[src/rtl/serial_logic_unit.sv]
// -----------------------------------------------------------------------------
// serial_logic_unit
//
// Purpose:
//   Bitwise logic unit (AND / OR / XOR / NOR) that processes a WIDTH-bit
//   operand pair CHUNK bits per clock cycle. The LSB chunk is processed first.
//   The operands and the opcode are captured when a request is accepted, so
//   the inputs may change freely while the operation runs. The result and the
//   zero flag are valid from the done pulse until the next accept.
//
// Parameters:
//   WIDTH  operand/result width in bits
//   CHUNK  bits processed per cycle; WIDTH must be a multiple of CHUNK
//
// Ports:
//   clk     in   1      clock, rising edge active
//   rst_n   in   1      asynchronous active-low reset
//   start   in   1      request, sampled only while busy is low
//   op      in   2      00 AND, 01 OR, 10 XOR, 11 NOR
//   a       in   WIDTH  operand A
//   b       in   WIDTH  operand B
//   busy    out  1      operation in progress
//   done    out  1      one-cycle pulse, result valid
//   result  out  WIDTH  registered result
//   zero    out  1      registered flag, result == 0
// -----------------------------------------------------------------------------
module serial_logic_unit #(
    parameter int WIDTH = 32,
    parameter int CHUNK = 8
) (
    input  logic             clk,
    input  logic             rst_n,
    input  logic             start,
    input  logic [1:0]       op,
    input  logic [WIDTH-1:0] a,
    input  logic [WIDTH-1:0] b,
    output logic             busy,
    output logic             done,
    output logic [WIDTH-1:0] result,
    output logic             zero
);

    localparam int N  = WIDTH / CHUNK;
    // A single-chunk configuration still needs a one-bit counter.
    localparam int CW = (N > 1) ? $clog2(N) : 1;

    typedef enum logic {
        IDLE = 1'b0,
        RUN  = 1'b1
    } state_t;

    state_t           state_q;
    logic [WIDTH-1:0] a_q;
    logic [WIDTH-1:0] b_q;
    logic [1:0]       op_q;
    logic [CW-1:0]    cnt_q;
    logic [WIDTH-1:0] result_q;
    logic             busy_q;
    logic             done_q;
    logic             zero_q;

    logic [WIDTH-1:0] result_d;
    logic             last_d;

    // One chunk of the selected logic operation. NOR is the inverted OR,
    // and no chunk depends on any other chunk.
    function automatic logic [CHUNK-1:0] chunk_op(
        input logic [1:0]       o,
        input logic [CHUNK-1:0] x,
        input logic [CHUNK-1:0] y
    );
        logic [CHUNK-1:0] r;
        case (o)
            2'b00:   r = x & y;
            2'b01:   r = x | y;
            2'b10:   r = x ^ y;
            default: r = ~(x | y);
        endcase
        return r;
    endfunction

    // Next result: only the chunk addressed by the counter is replaced.
    // The loop compares against constant indices, so no variable part-select
    // is needed. That keeps the N == 1 configuration clean.
    always_comb begin
        result_d = result_q;
        for (int i = 0; i < N; i++) begin
            if (cnt_q == CW'(i)) begin
                result_d[i*CHUNK +: CHUNK] = chunk_op(op_q,
                                                      a_q[i*CHUNK +: CHUNK],
                                                      b_q[i*CHUNK +: CHUNK]);
            end
        end
    end

    assign last_d = (cnt_q == CW'(N - 1));

    always_ff @(posedge clk or negedge rst_n) begin
        if (!rst_n) begin
            state_q  <= IDLE;
            a_q      <= '0;
            b_q      <= '0;
            op_q     <= '0;
            cnt_q    <= '0;
            result_q <= '0;
            busy_q   <= 1'b0;
            done_q   <= 1'b0;
            zero_q   <= 1'b0;
        end else begin
            // done is a single-cycle pulse unless the last chunk is written.
            done_q <= 1'b0;
            case (state_q)
                IDLE: begin
                    if (start) begin
                        state_q  <= RUN;
                        a_q      <= a;
                        b_q      <= b;
                        op_q     <= op;
                        cnt_q    <= '0;
                        result_q <= '0;
                        busy_q   <= 1'b1;
                        zero_q   <= 1'b0;
                    end
                end
                RUN: begin
                    result_q <= result_d;
                    if (last_d) begin
                        state_q <= IDLE;
                        cnt_q   <= '0;
                        busy_q  <= 1'b0;
                        done_q  <= 1'b1;
                        zero_q  <= (result_d == '0);
                    end else begin
                        cnt_q <= cnt_q + CW'(1);
                    end
                end
                default: begin
                    state_q <= IDLE;
                    busy_q  <= 1'b0;
                end
            endcase
        end
    end

    assign busy   = busy_q;
    assign done   = done_q;
    assign result = result_q;
    assign zero   = zero_q;

endmodule

[config.mk]
export PLATFORM = ihp-sg13g2
export DESIGN_NAME = serial_logic_unit
export DESIGN_NICKNAME = d
export VERILOG_FILES = /design/src/rtl/serial_logic_unit.sv
export SDC_FILE = /design/constraint.sdc
export NUM_CORES = 1
export LEC_CHECK = 0
export BUFFER_PORTS_ARGS = -buffer_cell sg13g2_buf_2
export CAP_MARGIN = 5
export CORE_AREA = 20 20 212 215
export DETAILED_ROUTE_END_ITERATION = 10
export DIE_AREA = 0 0 232 235
export GPL_TIMING_DRIVEN = 0
export PLACE_DENSITY_LB_ADDON = 0.25
export SETUP_SLACK_MARGIN = 0.05
export SLEW_MARGIN = 20
export SYNTH_ARGS = -nofsm -noshare
export SYNTH_HDL_FRONTEND = slang
export SYNTH_SLANG_ARGS = --single-unit
[constraint.sdc]
create_clock -name clk -period 2.4 [get_ports clk]
set_input_delay 0.36 -clock clk [delete_from_list [all_inputs] [get_ports clk]]
set_output_delay 0.36 -clock clk [all_outputs]
set_load 0.01 [all_outputs]
# --- Word-level counts from Yosys, hierarchy flattened ---
# Index checks and enable logic that the tools add are counted.
totals:
  out_inout_bits: 35
  reg_bits: 104
  ram_bits: 0
  rom_bits: 0
  mem_count: 0
  latchBits: 0
op_classes:
  n_bitwise: 17
  order_cmp: 0
  n_mul: 0
  n_shift: 0
  add_sub_neg: 1
  muxes: 24
  div: 0
  n_eq_ne: 7
  n_reduce_logical: 5
ops:
  columns: ["cell", "n"]
  rows:
  - ["8-bit case mux with 3 select lines", 4]
  - ["32-bit case mux with 2 select lines", 1]
  - ["8-bit AND", 4]
  - ["32-bit zero test", 1]
  - ["32-bit two-way mux", 1]
  - ["8-bit two-way mux", 4]
  - ["8-bit NOT", 4]
  - ["8-bit bitwise OR", 4]
  - ["8-bit XOR", 4]
  - ["1-bit two-way mux", 8]
  - ["2-bit equality test (second input constant)", 3]
  - ["1-bit case mux with 2 select lines", 3]
  - ["2-bit by 1-bit equality test with 1-bit output (second input constant)", 2]
  - ["2-bit zero test", 2]
  - ["2-bit two-way mux", 2]
  - ["2-bit case mux with 2 select lines", 1]
  - ["2-bit AND reduction", 2]
  - ["2-bit by 1-bit adder with 2-bit output (second input constant)", 1]
  - ["2-bit by 1-bit inequality test with 1-bit output (second input constant)", 1]
  - ["2-bit inequality test (second input constant)", 1]
  - ["1-bit NOT", 1]

# --- Logic depth before layout (Yosys ltp) ---
# Gate-level depths: netlist of the first run.
depth:
  ltp_word: 7
  depth_mapped: 11

# --- Least setup slack after synthesis of the first run ---
# No wires, ideal clock.
synth_timing:
  kind: "reg-to-reg"
  start: "register op_q[0]"
  end: "register zero_q, in the netlist zero"
  path_buffers: 2
  path_slack_ns: 1.078
  t_arrival_ns: 1.195
  period_less_slack_ns: 1.322
  required_time_ns: 2.273
  path_stages_with_launch: 10
  cell_sequence: "dfrbpq_1 buf_16 buf_16 xor2_1 a22oi_1 nand4_1 a22oi_1 nand4_1 or4_1 o21ai_1"
synth_between:
  elab_chain_len: 6
  elab_cells_between_ends: 14
  cone_classes: "eq/ne: 2; mux: 10; reduce/logical: 2"
synth_rtl:
  columns: ["item", "line_no", "text"]
  rows:
  - ["start, declared", "55", "logic [1:0] op_q;"]
  - ["start signal, assigned", "118", "op_q <= op;"]
  - ["2-bit equality test, or another cell as far along", "73", "case (o)"]
  - ["8-bit case mux with 3 select lines", "73", null]
  - ["8-bit two-way mux", "88", "if (cnt_q == CW'(i)) begin"]
  - ["32-bit zero test *", "132", "zero_q <= (result_d == '0);"]
  - ["1-bit two-way mux *", "127", "if (last_d) begin"]
  - ["1-bit case mux with 2 select lines *", "112", "case (state_q)"]
  - ["end signal, assigned", "132", null]
  - ["end, declared", "60", "logic zero_q;"]
# Every way passes the cells marked *; elsewhere a longest branch is shown, timed or not. The select of a mux whose other input is x is not followed.
# A chain may end at the register's enable or synchronous reset.

# --- Worst setup path after layout of the first run ---
layout_timing:
  start: "register op_q[1]"
  end: "register zero_q, in the netlist zero"
# Same word-level chain as after synthesis.

==> results of run 1 <==
-- power by group through the flow --
| stage | combinational, mW | sequential [mW] | clock [mW] |
|---|---|---|---|
| after floorplan | 2.39 | 3.92 | 0 |
| after global placement | 3.24 | 4.04 | 0 |
| after detailed placement | 3.42 | 4.05 | 0 |
| after CTS | 3.44 | 4.03 | 1.56 |
| after global routing | 3.79 | 4.12 | 1.62 |
| final | 3.42 | 4.02 | 1.53 |
-- final timing paths --
path | endpoint | slack [ns]
worst min register to register | result[29] | 0.31
worst max register to register | zero | 0.26
min in group asynchronous | b_q[5] | 0.55
worst min-delay path | op_q[0] | 0.23
max in group asynchronous | a_q[25] | 1.40
worst max-delay path | zero | 0.26
-- sequential cells by signal, indices dropped and copies added, names as in the netlist --
name / cells
b_q: 32
op_q: 2
cnt_q: 2
state_q: 1
zero: 1
a_q: 32
busy: 1
done: 1
result: 32
-- layout make-up --
class / instances / area share [%]
multi-input combinational: 487 / 39.8
sequential: 104 / 39.1
timing repair buffer: 162 / 10.4
clock buffer: 17 / 5.75
buffer: 46 / 4.08
inverter: 12 / 0.515
clock inverter: 8 / 0.334
-- per-layer routing --
metal,vias to the layer above,wire (um),track usage [%]
Metal4,0,1030,0.645
Metal5,-,0,0
Metal3,103,13100,11.5
Metal1,2723,-,-
Metal2,2278,13900,15.9
-- metrics by stage --
step                cell area, um^2  power [mW]  util [%]  cells
finish                        13000        8.97      36.0    836
detailed placement            12200        7.47      33.8    811
floorplan                     10900        6.30         -    649
CTS                           13000        9.03      36.0    836
global placement              11800        7.28      32.6    751
global route                  13000        9.52      36.0    836
-- synthesized netlist by cell type, types with 11 or more instances --
master           number
sg13g2_o21ai_1       93
sg13g2_nand3_1       24
sg13g2_and2_1        17
sg13g2_dfrbpq_1     104
sg13g2_a21oi_1       35
sg13g2_nor2_1        40
sg13g2_nor2b_1       11
sg13g2_xor2_1        25
sg13g2_buf_1         29
sg13g2_a22oi_1       14
sg13g2_nand2b_1      48
sg13g2_inv_1         11
sg13g2_nand2_1       56
sg13g2_mux2_1        70
-- logic make-up (layout without fill, tap and decap cells) --
group	Yosys count	count (layout)	share of synthesized area, %
xor+xnor	32	32	4.27
compound gates	157	157	14.0
buf+inv	58	245	5.50
flops	104	104	46.8
mux	70	70	11.7
simple gates	228	228	17.7
-- worst min-delay path, cell delays in order --
cell            delay (ns)
sg13g2_buf_2          0.07
sg13g2_nand2_1        0.03
sg13g2_o21ai_1        0.04
==> out/summary.txt, run 1 <==
Run status -> finished with violations
Failing checks -> max-fanout violations
Post-Route WL -> 28100 um
Horizontal die dimension -> 232 um
Sequential share of power -> 44.8%
Number of warning messages in the yosys log -> 1
Hold buffers post-CTS -> 0
Endpoint arrival time on the critical path -> 2.31 ns
Leakage component of the power -> 1520 nW
Drt wl/cell -> 33.6 um
Unrepaired setup endpoints after global routing -> no
Critical path launch point -> op_q[1]
Avg Inst Size Synth -> 16.8 um^2
Remaining Overflow, GRT -> 0
Switching power summed over all nets -> 2.81 mW
Total power divided by cell area -> 689 mW/mm^2
Standard-cell rows -> 50
Number of global-route vias before repair -> 5403
Top Ports -> 104
WS Path Type -> reg2reg
Inserted Diodes -> 0
Type of element capturing the critical path -> register
Pre-CTS worst setup slack -> 0.290 ns
Req. time, crit path -> 2.58 ns
Launching element type of the critical path -> register
Crit-path max FO -> 8
Number of library cell types mapped by synthesis -> 30
Final total negative setup slack -> 0 ns
Number of DRC violations after detailed routing -> 0
Routability congestion estimate from global placement -> 0.508
Rel. slew slack -> 86.2%
Post-CTS setup buffer count -> 0
Worst IR drop on VDD -> 12.6 mV
Final hold vios -> 0
# H-tree levels -> 4
Sw Share -> 31.3%
Commonest non-fill, non-tap cells in the layout -> sg13g2_buf_2, sg13g2_dfrbpq_1, sg13g2_o21ai_1
Path depth of the worst reg2reg path -> 11
Starting utilization of the core area -> 30.1%
Ranking of synthesized cells by area -> sg13g2_dfrbpq_1, sg13g2_mux2_1, sg13g2_o21ai_1
Clock tree sinks -> 104
Area occupied by registers -> 0.00509 mm^2
Crit. path cell count -> 11
Cell-internal power -> 6.16 mW
Proportion of synthesized chip area in sequential cells -> 46.8%
Area of the multi-input gates -> 0.00519 mm^2
Highest clock rate -> 468 MHz
Area inside the core boundary -> 0.0362 mm^2
DPL Wire Length -> 22800 um
Min-Delay Startpoint -> op[0]
Share of the cycle needed by the critical path after routing -> 89.0%
Remaining antenna violation count -> 0
Min Clock Period, post-route -> 2.14 ns
Transition at the pin with the smallest max-transition slack -> 0.345 ns
Number of max-fanout violations in the final report -> 1
Share of post-route cells with drive strength above 1 -> 16.5%
Minimum setup slack in the final design -> 0.263 ns
Via/cell ratio -> 6.11
Net count after synthesis -> 718
Vias after detailed routing -> 5104
Maximum number of pins on one net before global-route repair -> 17
Cell Chain, Critical Path -> buf_4, buf_1, buf_4, buf_1, buf_4, buf_1, a221oi_1, nor4_1, nand3_1, or4_1, o21ai_1
Clock network latency to the later pin of the worst-skew pair -> 0.31 ns
Antenna violations before repair -> 0
Reg-to-reg critical path startpoint -> op_q[1]
Clock share of power -> 17.1%
Final setup violation count -> 0
Synth top area share -> 46.8%
Maximum Capacitance Violations -> 0
Cell count after synthesis -> 649
CTS tree -> done
Seq cells post-synth -> 104
Most used flip-flop cell after synthesis -> sg13g2_dfrbpq_1
Hold Path Class -> in2reg
Tap cell count -> 0
Post-cts resize count -> 0
Clock-pin slew on the worst setup and hold paths -> 0.03 ns
Family with the most delay on the worst path -> buffers and inverters
Wire length of the first global-routing pass -> 40700 um
Number of buffers added on ports -> 102
Part of the total power dissipated in combinational logic -> 38.1%
Crit path buffers/inverters -> 6
CTS Buf Count -> 17
Vert. Die Dim -> 235 um
Mapped cell area -> 0.0109 mm^2
Number of max-slew violations in the final report -> 0
Number of search-and-repair iterations in the first detailed-routing pass -> 4
Commonest non-fill, non-tap cell in the layout -> sg13g2_buf_2
Clock tree root driver cell -> sg13g2_buf_8
Cell depth of the worst hold path -> 3
Initial DRC Count -> 242
Worst hold margin -> 0.233 ns
Area of the die -> 0.0545 mm^2
Total global-route track usage -> 6.87%
Number of filler cells placed in the layout -> 2343
Post-synth top area cell -> sg13g2_dfrbpq_1
Net count, final -> 899
Worst path max stage delay -> 0.22 ns
Area delta synth->final -> 19.8%
Cell with the biggest individual delay on the critical path -> sg13g2_or4_1
Maximum count of clock buffers along a single path -> 2
Largest clock skew in the final design -> 0.00700 ns
(Power assumes the default switching activity.)
==> inputs of run 2 (changes only) <==
Settings changed: CTS_BUF_LIST from default to sg13g2_buf_2 sg13g2_buf_4 sg13g2_buf_8.
==> run 2 against run 1 <==
The flow still finishes with violations (max-fanout violations). Die area stayed put. Critical path depth is 1 higher. Sequential cell count stayed put. Power is 6.3% lower. Clock power is 37% lower. Critical endpoint is now result[11]. Largest cell class unchanged.
==> out/summary.txt, run 2 (synthesis results as in run 1) <==
Run status -> finished with violations (unchanged)
Failing checks -> max-fanout violations (unchanged)
CTS Buf Count -> 17 (unchanged)
Clock tree root driver cell -> sg13g2_buf_8 (unchanged)
Wire length of the first global-routing pass -> 40600 um (was 40700 um)
Clock-pin slew on the worst setup and hold paths -> 0.03 ns (about the same)
Launching element type of the critical path -> register (unchanged)
Antenna violations before repair -> 0 (unchanged)
Final hold vios -> 0 (unchanged)
Routability congestion estimate from global placement -> 0.508 (unchanged)
DPL Wire Length -> 22800 um (unchanged)
Horizontal die dimension -> 232 um (unchanged)
Hold buffers post-CTS -> 0 (unchanged)
Commonest non-fill, non-tap cells in the layout -> sg13g2_buf_2, sg13g2_dfrbpq_1, sg13g2_o21ai_1 (unchanged)
Inserted Diodes -> 0 (unchanged)
Rel. slew slack -> 86.8% (was 86.2%)
Req. time, crit path -> 2.51 ns (was 2.58 ns)
Standard-cell rows -> 50 (unchanged)
Number of max-slew violations in the final report -> 0 (unchanged)
Area inside the core boundary -> 0.0362 mm^2 (unchanged)
Remaining Overflow, GRT -> 0 (unchanged)
Type of element capturing the critical path -> register (unchanged)
# H-tree levels -> 4 (unchanged)
Post-cts resize count -> 0 (unchanged)
Crit-path max FO -> 8 (unchanged)
Tap cell count -> 0 (unchanged)
Vias after detailed routing -> 5107 (was 5104)
Remaining antenna violation count -> 0 (unchanged)
Number of filler cells placed in the layout -> 2372 (was 2343)
WS Path Type -> reg2reg (unchanged)
Starting utilization of the core area -> 30.1% (unchanged)
Highest clock rate -> 473 MHz (was 468 MHz)
Pre-CTS worst setup slack -> 0.290 ns (unchanged)
Hold Path Class -> in2reg (unchanged)
Number of search-and-repair iterations in the first detailed-routing pass -> 4 (unchanged)
Maximum count of clock buffers along a single path -> 2 (unchanged)
Vert. Die Dim -> 235 um (unchanged)
Endpoint arrival time on the critical path -> 2.23 ns (was 2.31 ns)
Initial DRC Count -> 259 (was 242)
Post-CTS setup buffer count -> 0 (unchanged)
Commonest non-fill, non-tap cell in the layout -> sg13g2_buf_2 (unchanged)
Final setup violation count -> 0 (unchanged)
Number of buffers added on ports -> 102 (unchanged)
Total global-route track usage -> 6.83% (was 6.87%)
Area delta synth->final -> 16.6% (was 19.8%)
Top Ports -> 104 (unchanged)
Minimum setup slack in the final design -> 0.285 ns (was 0.263 ns)
Worst IR drop on VDD -> 9.78 mV (was 12.6 mV)
Number of max-fanout violations in the final report -> 1 (unchanged)
Maximum Capacitance Violations -> 0 (unchanged)
Area of the die -> 0.0545 mm^2 (unchanged)
Maximum number of pins on one net before global-route repair -> 17 (unchanged)
Via/cell ratio -> 6.11 (about the same)
Final total negative setup slack -> 0 ns (unchanged)
Finished layout cell area -> 0.0127 mm^2 (was 0.0130 mm^2)
Unrepaired setup endpoints after global routing -> no (unchanged)
Cell depth of the worst hold path -> 3 (unchanged)
Clock network latency to the later pin of the worst-skew pair -> 0.24 ns (was 0.31 ns)
Net count, final -> 899 (unchanged)
Transition at the pin with the smallest max-transition slack -> 0.331 ns (was 0.345 ns)
Minimum setup slack among reg-to-reg paths -> 0.28 ns (was 0.26 ns)
Post-Route WL -> 28000 um (was 28100 um)
Number of global-route vias before repair -> 5378 (was 5403)
Share of the cycle needed by the critical path after routing -> 88.1% (was 89.0%)
Leakage component of the power -> 1530 nW (was 1520 nW)
Clock tree sinks -> 104 (unchanged)
Total power divided by cell area -> 663 mW/mm^2 (was 689 mW/mm^2)
Number of DRC violations after detailed routing -> 0 (unchanged)
CTS tree -> done (unchanged)
Min Clock Period, post-route -> 2.12 ns (was 2.14 ns)
Placed cell areas -> 0.0122 mm^2 (unchanged)
Drt wl/cell -> 33.5 um (was 33.6 um)
Share of post-route cells with drive strength above 1 -> 16.5% (unchanged)
Largest clock skew in the final design -> 0.00388 ns (was 0.00700 ns)
Path depth of the worst reg2reg path -> 12 (was 11)
run 2: changes by cell type in the layout (fill, tap and decap cells not counted):
cell,delta
sg13g2_buf_16,-16
sg13g2_buf_8,+16
run 2: report_power, final:
| group | internal (mW) | switching (mW) |
|---|---|---|
| Sequential | 3.47 | 0.543 |
| Combinational | 1.68 | 1.74 |
| Clock | 0.527 | 0.442 |
run 2: path summary, 6_finish.rpt:
path,from,end
setup reg to reg,op_q[1],result[11]
min in group asynchronous,rst_n,b_q[5]
hold reg to reg,result[25],result[25]
hold / removal,op[0],op_q[0]
setup / recovery,op_q[1],result[11]
max in group asynchronous,rst_n,a_q[25]
run 2: worst max-delay path, stage by stage, from the launching register on:
cell and delay, ns:
sg13g2_dfrbpq_1 0.18, sg13g2_buf_4 0.09, sg13g2_buf_1 0.19, sg13g2_buf_4 0.16, sg13g2_buf_1 0.20, sg13g2_buf_4 0.16
sg13g2_buf_1 0.20, sg13g2_buf_1 0.16, sg13g2_buf_1 0.20, sg13g2_a21oi_1 0.07, sg13g2_a221oi_1 0.23, sg13g2_o21ai_1 0.12
sg13g2_o21ai_1 0.05
run 2: metrics by stage:
step                power (mW)  instances  hold slack, ns  util (%)
finish                    8.41        836           0.300      35.0
global route              8.95        836           0.276      35.0
CTS                       8.45        836           0.284      35.0
detailed placement        7.47        811           0.305      33.8
global placement          7.28        751           0.302      32.6
floorplan                 6.30        649           0.298         -
run 2: final cells by class:
class,count,area (um^2),share of cell area [%]
Clock inverter,8,43.5,0.343
Inverter,12,67.1,0.529
Buffer,46,532,4.19
Sequential cell,104,5090,40.2
Timing Repair Buffer,162,1360,10.7
Multi-Input combinational cell,487,5190,40.9
Clock buffer,17,401,3.16
run 2: per-layer routing:
layer   track usage [%]  vias to the layer above  wire, um
Metal1                -                     2719         -
Metal4            0.516                        5      1060
Metal3             11.5                      101     13100
Metal2             15.8                     2282     13800
Metal5                0                        -        44
==> inputs of run 3 (changes only) <==
Settings changed: GPL_ROUTABILITY_DRIVEN from default to 0.
Clock period 2.4 ns to 1.8 ns, I/O delays scaled along.
==> run 3 against run 2 <==
The run still ends with max-fanout violations unresolved. Non-clock buffer count grew 17. Sequential share of layout area is 1.3 points lower. Maximum frequency increased by 26%. Critical path depth down 1. Global-route usage barely moved. Utilization grew 1.2 points. Register-to-register slack worse by 0.16 ns. Count of clock-buffer cells in the layout unchanged. Clock power up 33%. Combinational power increased by 48%. Sequential power rose by 34%. Clock skew up 0.0016 ns. Largest cell class unchanged. Highest routed layer is now Metal4.
==> out/summary.txt, run 3 (synthesis results as in run 1) <==
Wire length on Metal4 -> 1050 um (was 1060 um)
Initial DRC Count -> 310 (was 259)
Clock-pin slew on the worst setup and hold paths -> 0.04 ns (was 0.03 ns)
Crit-path max FO -> 6 (was 8)
Drt wl/cell -> 33.4 um (was 33.5 um)
Rel. slew slack -> 83.8% (was 86.8%)
Area occupied by registers -> 0.00510 mm^2 (was 0.00509 mm^2)
Commonest non-fill, non-tap cells in the layout -> sg13g2_buf_2, sg13g2_dfrbpq_1, sg13g2_o21ai_1 (unchanged)
Family with the most delay on the worst path -> simple AND/OR/NAND/NOR gates (was buffers and inverters)
Req. time, crit path -> 1.91 ns (was 2.51 ns)
Final setup violation count -> 0 (unchanged)
Net count, final -> 916 (was 899)
Unrepaired setup endpoints after global routing -> no (unchanged)
Number of max-slew violations in the final report -> 0 (unchanged)
Number of buffers added on ports -> 102 (unchanged)
Hold Path Class -> in2reg (unchanged)
Share of post-route cells with drive strength above 1 -> 19.6% (was 16.5%)
Antenna violations before repair -> 0 (unchanged)
Share of the cycle needed by the critical path after routing -> 93.0% (was 88.1%)
Wire length the detailed router placed on Metal2 -> 14100 um (was 13800 um)
Area of the die -> 0.0545 mm^2 (unchanged)
Wire length of the first global-routing pass -> 40800 um (was 40600 um)
Number of global-route vias before repair -> 5399 (was 5378)
Standard-cell rows -> 50 (unchanged)
Worst IR drop on VDD -> 14.7 mV (was 9.78 mV)
# H-tree levels -> 4 (unchanged)
Metal3 layer wire length in the routed design -> 13400 um (was 13100 um)
Min-Delay Startpoint -> op[0] (unchanged)
Worst path max stage delay -> 0.22 ns (was 0.23 ns)
Number of filler cells placed in the layout -> 2359 (was 2372)
Final total negative setup slack -> 0 ns (unchanged)
Maximum number of pins on one net before global-route repair -> 17 (unchanged)
Finished layout cell area -> 0.0131 mm^2 (was 0.0127 mm^2)
Maximum count of clock buffers along a single path -> 2 (unchanged)
Clock tree sinks -> 104 (unchanged)
CTS Buf Count -> 17 (unchanged)
Largest clock skew in the final design -> 0.00546 ns (was 0.00388 ns)
Starting utilization of the core area -> 30.1% (unchanged)
Transition at the pin with the smallest max-transition slack -> 0.405 ns (was 0.331 ns)
Total global-route track usage -> 6.87% (was 6.83%)
Inserted Diodes -> 0 (unchanged)
Most common cell type on the critical path -> sg13g2_buf_16 (was sg13g2_buf_1)
Area delta synth->final -> 20.7% (was 16.6%)
Placed cell areas -> 0.0122 mm^2 (unchanged)
DPL Wire Length -> 22800 um (unchanged)
Leakage component of the power -> 1510 nW (was 1530 nW)
Reg-to-reg critical path startpoint -> op_q[0] (was op_q[1])
Min Clock Period, post-route -> 1.67 ns (was 2.12 ns)
Vert. Die Dim -> 235 um (unchanged)
CTS tree -> done (unchanged)
Crit path buffers/inverters -> 4 (was 8)
Launching element type of the critical path -> register (unchanged)
Critical path launch point -> op_q[0] (was op_q[1])
Type of element capturing the critical path -> register (unchanged)
Remaining Overflow, GRT -> 0 (unchanged)
WS Path Type -> reg2reg (unchanged)
Highest clock rate -> 597 MHz (was 473 MHz)
Maximum Capacitance Violations -> 0 (unchanged)
Number of max-fanout violations in the final report -> 1 (unchanged)
Clock network latency to the later pin of the worst-skew pair -> 0.24 ns (about the same)
Final hold vios -> 0 (unchanged)
Run status -> finished with violations (unchanged)
Endpoint arrival time on the critical path -> 1.79 ns (was 2.23 ns)
Tap cell count -> 0 (unchanged)
Cell Chain, Critical Path -> buf_16, buf_16, buf_16, buf_2, xnor2_1, mux2_1, a221oi_1, nor4_1, nand3_1, or4_1, o21ai_1 (was buf_4, buf_1, buf_4, buf_1, buf_4, buf_1, buf_1, buf_1, a21oi_1, a221oi_1, o21ai_1, o21ai_1)
Commonest non-fill, non-tap cell in the layout -> sg13g2_buf_2 (unchanged)
Remaining antenna violation count -> 0 (unchanged)
Number of DRC violations after detailed routing -> 0 (unchanged)
Via/cell ratio -> 6.12 (was 6.11)
Area of the multi-input gates -> 0.00520 mm^2 (was 0.00519 mm^2)
Horizontal die dimension -> 232 um (unchanged)
Failing checks -> max-fanout violations (unchanged)
Post-Route WL -> 28500 um (was 28000 um)
Area inside the core boundary -> 0.0362 mm^2 (unchanged)
Top Ports -> 104 (unchanged)
Vias after detailed routing -> 5224 (was 5107)
Total power divided by cell area -> 892 mW/mm^2 (was 663 mW/mm^2)
Cell with the biggest individual delay on the critical path -> sg13g2_or4_1 (was sg13g2_a221oi_1)
Number of search-and-repair iterations in the first detailed-routing pass -> 4 (unchanged)
Clock tree root driver cell -> sg13g2_buf_8 (unchanged)
run 3: stage by stage:
stage	power (mW)	hold WS (ns)	cells	util, %	worst slack [ns]
6_report	11.7	0.209	853	36.3	0.126
5_1_grt	12.4	0.186	853	36.3	0.0218
4_1_cts	11.4	0.194	843	35.4	0.0460
3_5_place_dp	9.96	0.305	811	33.8	-0.310
3_3_place_gp	9.71	0.302	751	32.6	-0.0674
2_1_floorplan	8.40	0.298	649	-	0.478
run 3: layer usage:
metal	share of wire (%)	up-vias	track usage, %
Metal1	-	2745	-
Metal2	49	2378	15.8
Metal3	47	101	11.6
Metal4	3.7	0	0.597
Metal5	0	-	0
run 3: worst paths after layout:
path	end	cells past startpoint	slack (ns)
hold reg to reg	result[25]	2	0.31
hold / removal	op_q[0]	3	0.21
setup reg to reg	zero	11	0.13
max in group asynchronous	a_q[25]	5	0.83
setup / recovery	zero	11	0.13
min in group asynchronous	b_q[5]	3	0.50
run 3: where the power goes:
| group | switching [mW] | internal [mW] |
|---|---|---|
| clock | 0.590 | 0.703 |
| combinational | 2.43 | 2.62 |
| sequential | 0.735 | 4.64 |
run 3: worst register-to-register path, stage by stage, from the launching register on:
cell and delay (ns):
sg13g2_dfrbpq_2 0.20, sg13g2_buf_16 0.08, sg13g2_buf_16 0.07, sg13g2_buf_16 0.07
sg13g2_buf_2 0.08, sg13g2_xnor2_1 0.09, sg13g2_mux2_1 0.11, sg13g2_a221oi_1 0.19
sg13g2_nor4_1 0.20, sg13g2_nand3_1 0.14, sg13g2_or4_1 0.22, sg13g2_o21ai_1 0.09
run 3: area by class of cell:
type                            count  area share [%]
Timing Repair Buffer              179            13.2
Clock inverter                      8           0.332
Sequential cell                   104            38.8
Multi-Input combinational cell    487            39.6
Buffer                             46            4.48
Clock buffer                       17            3.05
Inverter                           12           0.511
run 3: what timing repair did:
item,CTS,global route
pin swaps,11,15
hold buffers,0,0
setup buffers,7,10
setup endpoints to repair,16,7
gates resized for setup,29,27
